### config.mk
export PLATFORM = asap7
export DESIGN_NAME = debounce_event_arbiter_flat
export DESIGN_NICKNAME = d
export VERILOG_FILES = /design/src/rtl/debounce_event_arbiter_if.sv /design/src/rtl/debounce_event_arbiter.sv /design/src/flat_wrapper.sv
export SDC_FILE = /design/constraint.sdc
export NUM_CORES = 1
export LEC_CHECK = 0
export BUFFER_PORTS_ARGS = -buffer_cell BUFx2_ASAP7_75t_R
export CORE_AREA = 1 1 9.4 9.6
export CORNER = TC
export CTS_CLUSTER_DIAMETER = 15
export DETAILED_ROUTE_END_ITERATION = 10
export DIE_AREA = 0 0 10.4 10.6
export GPL_ROUTABILITY_DRIVEN = 0
export HOLD_SLACK_MARGIN = 3.0
export PLACE_DENSITY_LB_ADDON = 0.12
export SETUP_SLACK_MARGIN = 2.0
export SLEW_MARGIN = 20
export SYNTH_ARGS = -nofsm -noshare
export SYNTH_HDL_FRONTEND = slang
export SYNTH_SLANG_ARGS = --single-unit
### constraint.sdc
# times in ps, capacitances in fF
create_clock -name clk -period 786 [get_ports clk]
set_input_delay 39.3 -clock clk [delete_from_list [all_inputs] [get_ports clk]]
set_output_delay 39.3 -clock clk [all_outputs]
set_load 5 [all_outputs]
### src/rtl/debounce_event_arbiter_if.sv
// Event port between the debounce arbiter (master) and its downstream consumer (slave).
// DBNC_TIMESTAMP_EN adds evt_time to the bundle.
interface debounce_event_arbiter_if #(
    parameter int CH_W = 2,
    parameter int TS_W = 16
);
    logic            evt_valid;
    logic            evt_ready;
    logic [CH_W-1:0] evt_chan;
    logic            evt_level;
    logic            evt_overrun;
`ifdef DBNC_TIMESTAMP_EN
    logic [TS_W-1:0] evt_time;

    modport master (output evt_valid, evt_chan, evt_level, evt_overrun, evt_time,
                    input  evt_ready);
    modport slave  (input  evt_valid, evt_chan, evt_level, evt_overrun, evt_time,
                    output evt_ready);
`else
    modport master (output evt_valid, evt_chan, evt_level, evt_overrun,
                    input  evt_ready);
    modport slave  (input  evt_valid, evt_chan, evt_level, evt_overrun,
                    output evt_ready);
`endif

    if (CH_W < 1 || TS_W < 1) begin : g_bad_width
        $error("debounce_event_arbiter_if: CH_W and TS_W must be >= 1");
    end
endinterface

### src/rtl/debounce_event_arbiter.sv
// Shared debounce tick, per-channel change detection with one-deep event queue, and
// round-robin arbitration onto a valid/ready event port. Optional DBNC_TIMESTAMP_EN adds evt_time.
//
// state   | meaning
// --------+-------------------------------------------------------------
// IDLE    | nothing presented; grants the next pending channel if any
// PRESENT | evt_* presented and held until the consumer asserts evt_ready
module debounce_event_arbiter #(
    parameter int N_CH     = 4,
    parameter int TICK_DIV = 500000,
    parameter int CH_W     = 2,
    parameter int TS_W     = 16
) (
    input  logic                     clk,
    input  logic                     reset,
    input  logic [N_CH-1:0]          db_in,
    output logic                     tick_out,
    output logic [N_CH-1:0]          pending,
    debounce_event_arbiter_if.master evt
);

    typedef enum logic {IDLE, PRESENT} state_t;

    localparam int              PS_W    = (TICK_DIV > 2) ? $clog2(TICK_DIV) : 1;
    localparam logic [PS_W-1:0] PS_LAST = PS_W'(TICK_DIV - 1);

    if (CH_W != $clog2(N_CH) || N_CH < 2 || TICK_DIV < 2 || TS_W < 1) begin : g_bad_param
        $error("debounce_event_arbiter: illegal parameter combination");
    end

    state_t          state, state_nxt;
    logic [PS_W-1:0] presc, presc_nxt;
    logic [N_CH-1:0] db_q, db_edge;
    logic [N_CH-1:0] lvl, ovr;
    logic [CH_W-1:0] rr;
    logic [CH_W-1:0] cand;
    logic [CH_W-1:0] gnt_idx;
    logic            gnt_found, gnt_take;
    logic [N_CH-1:0] gnt_hit;

    // tick_out is registered so it is high exactly while presc sits at its last count
    always_comb begin
        presc_nxt = (presc == PS_LAST) ? '0 : presc + 1'b1;
    end

    always_ff @(posedge clk or posedge reset) begin
        if (reset) begin
            presc    <= '0;
            tick_out <= 1'b0;
        end else begin
            presc    <= presc_nxt;
            tick_out <= (presc_nxt == PS_LAST);
        end
    end

    assign db_edge = db_in ^ db_q;

    always_comb begin
        gnt_found = 1'b0;
        gnt_idx   = '0;
        cand      = '0;
        for (int k = 1; k <= N_CH; k++) begin
            cand = CH_W'((int'(rr) + k) % N_CH);
            if (!gnt_found && pending[cand]) begin
                gnt_found = 1'b1;
                gnt_idx   = cand;
            end
        end
    end

    assign gnt_take = (state == IDLE) && gnt_found;

    always_comb begin
        gnt_hit = '0;
        if (gnt_take) gnt_hit[gnt_idx] = 1'b1;
    end

    always_ff @(posedge clk or posedge reset) begin
        if (reset) begin
            state <= IDLE;
        end else begin
            state <= state_nxt;
        end
    end

    always_comb begin
        state_nxt     = state;
        evt.evt_valid = 1'b0;
        case (state)
            IDLE: begin
                if (gnt_found) state_nxt = PRESENT;
            end
            PRESENT: begin
                evt.evt_valid = 1'b1;
                if (evt.evt_ready) state_nxt = IDLE;
            end
            default: state_nxt = IDLE;
        endcase
    end

    // A new edge beats a simultaneous grant; overrun only when the pending event is not leaving
    always_ff @(posedge clk or posedge reset) begin
        if (reset) begin
            db_q    <= '0;
            pending <= '0;
            lvl     <= '0;
            ovr     <= '0;
        end else begin
            db_q <= db_in;
            for (int i = 0; i < N_CH; i++) begin
                if (db_edge[i]) begin
                    pending[i] <= 1'b1;
                    lvl[i]     <= db_in[i];
                    if (pending[i] && !gnt_hit[i]) ovr[i] <= 1'b1;
                    else if (gnt_hit[i])           ovr[i] <= 1'b0;
                end else if (gnt_hit[i]) begin
                    pending[i] <= 1'b0;
                    ovr[i]     <= 1'b0;
                end
            end
        end
    end

    always_ff @(posedge clk or posedge reset) begin
        if (reset) begin
            rr              <= CH_W'(N_CH - 1);
            evt.evt_chan    <= '0;
            evt.evt_level   <= 1'b0;
            evt.evt_overrun <= 1'b0;
        end else if (gnt_take) begin
            rr              <= gnt_idx;
            evt.evt_chan    <= gnt_idx;
            evt.evt_level   <= lvl[gnt_idx];
            evt.evt_overrun <= ovr[gnt_idx];
        end
    end

`ifdef DBNC_TIMESTAMP_EN
    logic [TS_W-1:0] tick_cnt;
    logic [TS_W-1:0] ts_ch [N_CH];

    always_ff @(posedge clk or posedge reset) begin
        if (reset) begin
            tick_cnt     <= '0;
            evt.evt_time <= '0;
            for (int i = 0; i < N_CH; i++) ts_ch[i] <= '0;
        end else begin
            if (tick_out) tick_cnt <= tick_cnt + 1'b1;
            for (int i = 0; i < N_CH; i++) begin
                if (db_edge[i]) ts_ch[i] <= tick_cnt;
            end
            if (gnt_take) evt.evt_time <= ts_ch[gnt_idx];
        end
    end
`endif

endmodule

### src/flat_wrapper.sv
// flat-port wrapper written by rule: the top's interface ports become plain ports
module debounce_event_arbiter_flat 
#(
    parameter int N_CH     = 4,
    parameter int TICK_DIV = 500000,
    parameter int CH_W     = 2,
    parameter int TS_W     = 16
)
  (clk, reset, db_in, tick_out, pending, evt_evt_valid, evt_evt_chan, evt_evt_level, evt_evt_overrun, evt_evt_ready);
  debounce_event_arbiter_if #(.CH_W(CH_W), .TS_W(TS_W)) evt_i ();
  input  logic clk;
  input  logic reset;
  input  logic [N_CH-1:0] db_in;
  output logic tick_out;
  output logic [N_CH-1:0] pending;
  output wire logic [$bits(evt_i.evt_valid)-1:0] evt_evt_valid;
  output wire logic [$bits(evt_i.evt_chan)-1:0] evt_evt_chan;
  output wire logic [$bits(evt_i.evt_level)-1:0] evt_evt_level;
  output wire logic [$bits(evt_i.evt_overrun)-1:0] evt_evt_overrun;
  input wire logic [$bits(evt_i.evt_ready)-1:0] evt_evt_ready;
  assign evt_evt_valid = evt_i.evt_valid;
  assign evt_evt_chan = evt_i.evt_chan;
  assign evt_evt_level = evt_i.evt_level;
  assign evt_evt_overrun = evt_i.evt_overrun;
  assign evt_i.evt_ready = evt_evt_ready;
  debounce_event_arbiter #(.N_CH(N_CH), .TICK_DIV(TICK_DIV), .CH_W(CH_W), .TS_W(TS_W)) u_core (.clk(clk), .reset(reset), .db_in(db_in), .tick_out(tick_out), .pending(pending), .evt(evt_i));
endmodule
==> run_results.csv, run 1 <==
group,metric,value,unit
timing,clock-skew-final,6.19,ps
worst_setup_path,timing.critical_path.required,824,ps
detailed_routing,ant_nets,0,
yosys,yosysUniqueCellTypes,28,
detailed_routing,wl_per_cell,1.48,um
yosys,synth_warnings,1,
floorplan,rows,31,
floorplan,design.portCount,17,
grt,globalRouteTotalUtil,5.85,%
detailed_routing,iteration_0_drc_markers,28,
grt,grt_remaining_overflow,0,
worst_setup_path,critical_path_maximum_fanout,9,
timing,finalMaxSlewViolations,0,
min_path,holdCritPathClass,"primary input to flop",
yosys,synth_sequential_area_ratio,52.9,%
floorplan,y_dimension_of_the_die,10.6,um
cts,clock_tree_from_tritoncts,"done",
yosys,yosys.area.top_type,"DFFASRHQNx1_ASAP7_75t_R",
yosys,synth_top_area_share,52.9,%
timing,min_period_over_period,48.7,%
timing,post-route-min-period,383,ps
floorplan,core_area,70.1,um2
floorplan,chipWidth,10.4,um
detailed_routing,detail_route.drc_violations,0,
cts,post-cts-setup-buffer-count,0,
place,place.port_buffers,16,
cts,cts_made_buffers,5,
timing,slew_headroom,58.4,%
worst_setup_path,worstPathArrival,420,ps
final_layout,post-route-cell-area,37.0,um2
grt,first_global_vias,1799,
timing,fin_tns_setup,0,ps
final_layout,antenna_cells_inserted,0,
timing,timing_worst_slew_pin_value,133,ps
grt,grt_max_degree,44,
floorplan,initial_core_util,44.0,%
cts,source_to_sink_clock_delay_at_the_later_pin_of_the_worst_skew_pair,55,ps
final_layout,final_net_count,272,
cts,cts_root_buffer,"BUFx2_ASAP7_75t_R",
worst_setup_path,crit_path_end_kind,"flop",
cts,clock_tree.htree_level_count,2,
power,total_leakage_power,24.6,nW
yosys,synth.top_cells.by_area,"DFFASRHQNx1_ASAP7_75t_R 53%, XOR2x2_ASAP7_75t_R 4.7%, OAI21x1_ASAP7_75t_R 4.5%, AND3x1_ASAP7_75t_R 4.0%, INVx1_ASAP7_75t_R 3.8%",
detailed_routing,finalWirelength,485,um
grt,grt_pass1_wl,837,um
place,dp.final_hpwl,363,um
timing,grt_setup_unrepaired,"false",
final_layout,post_route_cells_drive_above_1_share,28.3,%
yosys,post_synth_inst_count,191,
detailed_routing,detail_route.first_pass.iterations,3,
detailed_routing,detailroute.via_count,1918,
power,power.ir.vdd_worst,1.46,mV
status,outcome,"finished clean",
floorplan,dieArea,110,um2
power,power.density_cell_area,5310,nW/um2
yosys,postSynthRegisterBits,43,
worst_setup_path,timing.setup.critical_path_class,"flop to flop",
yosys,syn_avg_cell_area,0.161,um2
place,placed_cell_area,35.5,um2
detailed_routing,viasPerCell,5.87,
worst_setup_path,worstSetupStartpointType,"flop",
timing,setup_violations,0,
cts,cts.sink_count,43,
timing,achievable-frequency,2610,MHz
final_layout,syn2layout_area_growth,20.0,%
yosys,synth_area,30.8,um2
timing,timing.final.hold_violations,0,
cts,cts.reportedPaths.clkPinSlew,37,ps
cts,clockBufferDepth,2,
run,max_capacitance_violation_total,0,
==> cell type report <==
class,count,area (um2)
clock buffers,7,0.744
fillers,391,33.1
inverters,27,1.18
multi-input cells,118,13.1
flip-flops and latches,43,16.3
well taps,62,1.81
tie cells,43,1.88
repair buffers,27,1.98
==> final timing paths <==
path | from | end | slack, ps | cells after the start
worst max-delay path | u_core.presc[0] | u_core.tick_out | 403 | 6
worst min-delay path | db_in[3] | u_core.db_q[3] | 17 | 3
worst max register to register | u_core.presc[0] | u_core.tick_out | 403 | 6
worst min register to register | u_core.evt.evt_chan[1] | u_core.evt.evt_chan[1] | 55 | 1
max in group asynchronous | reset | u_core.rr[0] | 698 | 3
min in group asynchronous | reset | u_core.db_q[1] | 22 | 3
==> power breakdown <==
part | internal (W) | switching (W) | leakage [nW]
logic | 0.0000324 | 0.0000499 | 16.4
registers | 0.0000661 | 0.0000121 | 7.38
clock network | 0.0000161 | 0.0000198 | 0.887
==> stage by stage <==
stage	util (%)	total power, W	hold WS, ps	std cells	worst slack, ps
2_1_floorplan	-	0.000148	28.9	233	429
3_3_place_gp	50.7	0.000162	47.9	310	412
3_5_place_dp	50.7	0.000162	48.2	310	406
4_1_cts	52.8	0.000198	15.2	327	402
5_1_grt	52.8	0.000205	12.6	327	391
6_report	52.8	0.000196	17.1	327	403
==> critical path: stages (launching register included) <==
cell and delay, ps:
DFFASRHQNx1_ASAP7_75t_R 86, OR5x1_ASAP7_75t_R 76, OR5x1_ASAP7_75t_R 66, OR3x1_ASAP7_75t_R 43, AND2x2_ASAP7_75t_R 28, OR5x1_ASAP7_75t_R 50
NOR3x1_ASAP7_75t_R 16
==> sequential cells by signal (all words and copies together) (netlist names) <==
signal and cells:
u_core.evt.evt_chan 2, u_core.tick_out 1, u_core.rr 2, u_core.lvl 4, u_core.ovr 4, u_core.evt.evt_level 1
u_core.db_q 4, u_core.pending 4, u_core.evt.evt_overrun 1, u_core.state 1, u_core.presc 19
==> cells by family (layout without fill, tap and decap cells) <==
group / Yosys count / count (layout) / synth area share (%)
xor gates and xnor gates: 16 / 16 / 8.37
and+or+nand+nor: 66 / 66 / 20.6
buffers and inverters: 29 / 61 / 4.54
AOI/OAI and AO/OA: 32 / 32 / 11.7
DFF: 43 / 43 / 52.9
other: 1 / 43 / 0.142
adders and majority gates: 4 / 4 / 1.70
==> metal layers <==
metal | track usage, % | wire length, um
M7 | 0 | 0
M6 | 0 | 0
M5 | 1.27 | 7
M4 | 1.71 | 24
M3 | 10.8 | 221
M2 | 14.9 | 231
==> placed cells by master, fill, tap and decap left out, types with 9 or more instances in the layout <==
cell type | Yosys | final
DFFASRHQNx1_ASAP7_75t_R | 43 | 43
TIEHIx1_ASAP7_75t_R | 1 | 43
BUFx2_ASAP7_75t_R | 1 | 31
INVx1_ASAP7_75t_R | 27 | 27
AND3x1_ASAP7_75t_R | 14 | 14
OAI21x1_ASAP7_75t_R | 12 | 12
AND2x2_ASAP7_75t_R | 11 | 11
OR4x1_ASAP7_75t_R | 9 | 9
XOR2x2_ASAP7_75t_R | 9 | 9
NOR2x1_ASAP7_75t_R | 9 | 9
==> Yosys cell counts (all sizes together) <==
master and n:
AND2 11, AND3 14, AO21 3, AO221 2, AO32 1, AOI21 7
BUF 2, DFFASRHQN 43, INV 27, MAJ 4, NAND2 5, NAND3 1
NOR2 9, NOR3 2, OA21 6, OA211 1, OAI21 12, OR2 2
OR3 6, OR4 11, OR5 5, TIEHI 1, XNOR2 7, XOR2 9
==> what timing repair did <==
item,CTS,global route
setup endpoints to repair,0,0
gates resized for setup,0,0
endpoints found under the hold margin,5,0
hold buffers,10,0
No activity file was read; power rests on OpenSTA's default activity.
==> inputs of run 2 (changes only) <==
Settings changed: ABC_AREA from default to 1, CORE_AREA 1 1 9.4 9.6 to 1 1 10.4 10.6, DIE_AREA 0 0 10.4 10.6 to 0 0 11.4 11.6.
Clock period 786 ps to 330 ps, I/O delays scaled along.
==> run 2 against run 1 <==
Against the previous run:
- register-to-register slack got worse by 390 ps
- synthesized area rose by 25%
- via count rose by 23%
- critical path depth rose by 4
- global-route usage rose by 0.053 points
- non-clock buffer count rose by 24
- largest power group unchanged
- critical endpoint is now u_core.pending[0]
==> run_results.csv, run 2 <==
group,metric,value,unit
final_layout,largest_register,"u_core.presc",
yosys,syn_avg_cell_area,0.148,um2
grt,grt_remaining_overflow,0,
cts,clockBufferDepth,2,
min_path,hold_path_end,"u_core.state",
floorplan,y_dimension_of_the_die,11.6,um
worst_setup_path,crit_path_end_kind,"flop",
detailed_routing,detail_route.drc_violations,0,
timing,slew_headroom,64.9,%
power,total_leakage_power,33.5,nW
floorplan,rows,35,
grt,grt_max_degree,25,
cts,cts.reportedPaths.clkPinSlew,40,ps
power,power.ir.vdd_worst,4.89,mV
run,max_capacitance_violation_total,0,
yosys,ys_async_sr_fraction,100,%
detailed_routing,iteration_0_drc_markers,33,
worst_setup_path,critical_path_maximum_fanout,5,
grt,globalRouteTotalUtil,5.91,%
timing,grt_setup_unrepaired,"true",
timing,finalMaxSlewViolations,0,
status,outcome,"finished clean",
final_layout,largest_reg_flops,19,
power,power.density_cell_area,14600,nW/um2
cts,cts_root_buffer,"BUFx2_ASAP7_75t_R",
timing,final.setup.worst_slack,10.6,ps
final_layout,syn2layout_area_growth,21.6,%
cts,clock_tree_from_tritoncts,"done",
timing,min_period_over_period,96.8,%
floorplan,chipWidth,11.4,um
timing,achievable-frequency,3130,MHz
final_layout,post_route_cells_drive_above_1_share,35.7,%
grt,first_global_vias,2280,
detailed_routing,ant_nets,0,
yosys,synth_warnings,1,
yosys,synth_area,38.6,um2
floorplan,dieArea,132,um2
yosys,postSynthRegisterBits,43,
timing,hold-worst-slack,11.2,ps
worst_setup_path,ff2ff_path_depth,10,
worst_setup_path,worstSetupStartpointType,"flop",
yosys,yosysUniqueCellTypes,27,
yosys,synth_top_area_share,42.2,%
worst_setup_path,crit-reg2reg-capture,"u_core.pending[0]",
yosys,synth_sequential_area_ratio,42.2,%
timing,timing_worst_slew_pin_value,112,ps
final_layout,post-route-cell-area,46.9,um2
timing,setup_violations,0,
place,placed_cell_area,44.3,um2
worst_setup_path,worst-r2r-setup-slack,11,ps
min_path,holdCritPathClass,"primary input to flop",
worst_setup_path,rr_startpoint,"u_core.rr[0]",
place,post-place-ws,4.33,ps
final_layout,stdcell_count,429,
yosys,yosys.cell_count.top_type,"DFFASRHQNx1_ASAP7_75t_R",
floorplan,initial_core_util,43.7,%
cts,cts_made_buffers,5,
min_path,whs_path_depth,5,
cts,clock_tree.htree_level_count,2,
final_layout,final_net_count,365,
timing,timing.final.hold_violations,0,
detailed_routing,finalWirelength,604,um
timing,post-route-min-period,319,ps
floorplan,core_area,88.3,um2
grt,grt_pass1_wl,1.04,mm
min_path,worst_hold_startpoint,"evt_evt_ready",
timing,clock-skew-final,5.93,ps
floorplan,design.portCount,17,
final_layout,most-common-layout-cells,"43 x DFFASRHQNx1_ASAP7_75t_R, 43 x TIEHIx1_ASAP7_75t_R, 40 x BUFx2_ASAP7_75t_R",
cts,source_to_sink_clock_delay_at_the_later_pin_of_the_worst_skew_pair,55,ps
yosys,synth.top_cells.by_area,"DFFASRHQNx1_ASAP7_75t_R 42%, OAI21x1_ASAP7_75t_R 7.3%, XOR2x2_ASAP7_75t_R 5.4%, NOR2x1_ASAP7_75t_R 5.2%, NAND2x1_ASAP7_75t_R 4.8%",
yosys,post_synth_inst_count,261,
place,place.port_buffers,16,
worst_setup_path,worstPathArrival,361,ps
yosys,yosys.area.top_type,"DFFASRHQNx1_ASAP7_75t_R",
detailed_routing,viasPerCell,5.48,
detailed_routing,detail_route.first_pass.iterations,3,
place,dp.final_hpwl,476,um
place,dp_cells,398,
worst_setup_path,timing.critical_path.required,372,ps
cts,cts.sink_count,43,
detailed_routing,detailroute.via_count,2350,
detailed_routing,wl_per_cell,1.41,um
worst_setup_path,timing.setup.critical_path_class,"flop to flop",
final_layout,antenna_cells_inserted,0,
yosys,synth.top_cells.by_count,"43 x DFFASRHQNx1_ASAP7_75t_R, 40 x INVx1_ASAP7_75t_R, 24 x OAI21x1_ASAP7_75t_R, 23 x NOR2x1_ASAP7_75t_R, 21 x NAND2x1_ASAP7_75t_R",
yosys,yosys_most_used_dff,"DFFASRHQNx1_ASAP7_75t_R",
==> run 2: changes by cell type after synthesis, sizes merged, moves of 8 or more <==
cell / delta
NOR2: +26
INV: +23
NAND2: +23
OAI21: +12
AND3: -11
OR4: -11
AOI21: +8
==> run 2: metal layers <==
| metal | up-vias | wire length, um | track usage [%] |
|---|---|---|---|
| M1 | 953 | - | - |
| M2 | 1334 | 245 | 13.0 |
| M3 | 48 | 325 | 12.8 |
| M4 | 15 | 18 | 1.36 |
| M5 | 0 | 14 | 1.46 |
| M6 | 0 | 0 | 0 |
| M7 | - | 0 | 0 |
==> run 2: metrics by stage <==
stage	total power (W)	util, %	setup TNS, ps
after CTS	0.000661	52.4	0
after global routing	0.000715	53.2	-1.85
final	0.000684	53.2	0
after detailed placement	0.000573	50.2	0
after global placement	0.000572	50.2	0
after floorplan	0.000516	-	0
==> run 2: cell type report <==
cell class / instances / area, um2
fillers: 485 / 41.3
tie cells: 43 / 1.88
clock buffers: 7 / 0.642
inverters: 50 / 2.36
clock inverters: 1 / 0.0875
well taps: 70 / 2.04
flip-flops and latches: 43 / 16.3
multi-input cells: 164 / 19.5
repair buffers: 51 / 4.08
==> run 2: kinds of logic (layout without fill, tap and decap cells) <==
kind of cell / after synthesis / after routing / share of synthesized area, %
other cells: 1 / 43 / 0.113
fa+ha+maj: 4 / 4 / 1.36
compound gates: 51 / 51 / 15.1
xor+xnor: 15 / 15 / 6.27
buf+inv: 53 / 109 / 7.18
simple gates: 94 / 94 / 27.7
flops: 43 / 43 / 42.2
==> run 2: critical path: stages (launching register included) <==
cell                     delay [ps]
DFFASRHQNx1_ASAP7_75t_R          75
BUFx6f_ASAP7_75t_R               30
NAND2x2_ASAP7_75t_R              14
OAI21x1_ASAP7_75t_R              23
OR2x6_ASAP7_75t_R                34
NAND3x1_ASAP7_75t_R              23
AND2x4_ASAP7_75t_R               29
NOR2x2_ASAP7_75t_R               17
AND2x4_ASAP7_75t_R               23
AO21x1_ASAP7_75t_R               22
NAND2x1_ASAP7_75t_R              13
==> run 2: worst max path at each step <==
stage	startpoint	depth (start not counted)	endpoint
finish	u_core.rr[0]	10	u_core.pending[0]
global route	u_core.rr[0]	10	u_core.pending[0]
CTS	u_core.rr[0]	11	u_core.pending[0]
detailed placement	u_core.rr[0]	11	u_core.pending[0]
global placement	u_core.rr[0]	11	u_core.pending[0]
floorplan	u_core.rr[0]	11	u_core.pending[3]
==> run 2: where the power goes <==
part | switching [W] | leakage [nW] | internal [W] | total, W
Clock | 0.0000509 | 0.819 | 0.0000326 | 0.0000835
Combinational | 0.000247 | 25.3 | 0.000183 | 0.000430
Sequential | 0.0000174 | 7.33 | 0.000153 | 0.000171
Total | 0.000316 | 33.5 | 0.000369 | 0.000684
==> run 2: timing repair <==
item / in CTS / in global routing
setup buffers: 0 / 5
endpoints found under the setup margin: 0 / 9
gates resized for setup: 0 / 4
hold buffers: 17 / 0
endpoints found under the hold margin: 36 / 0
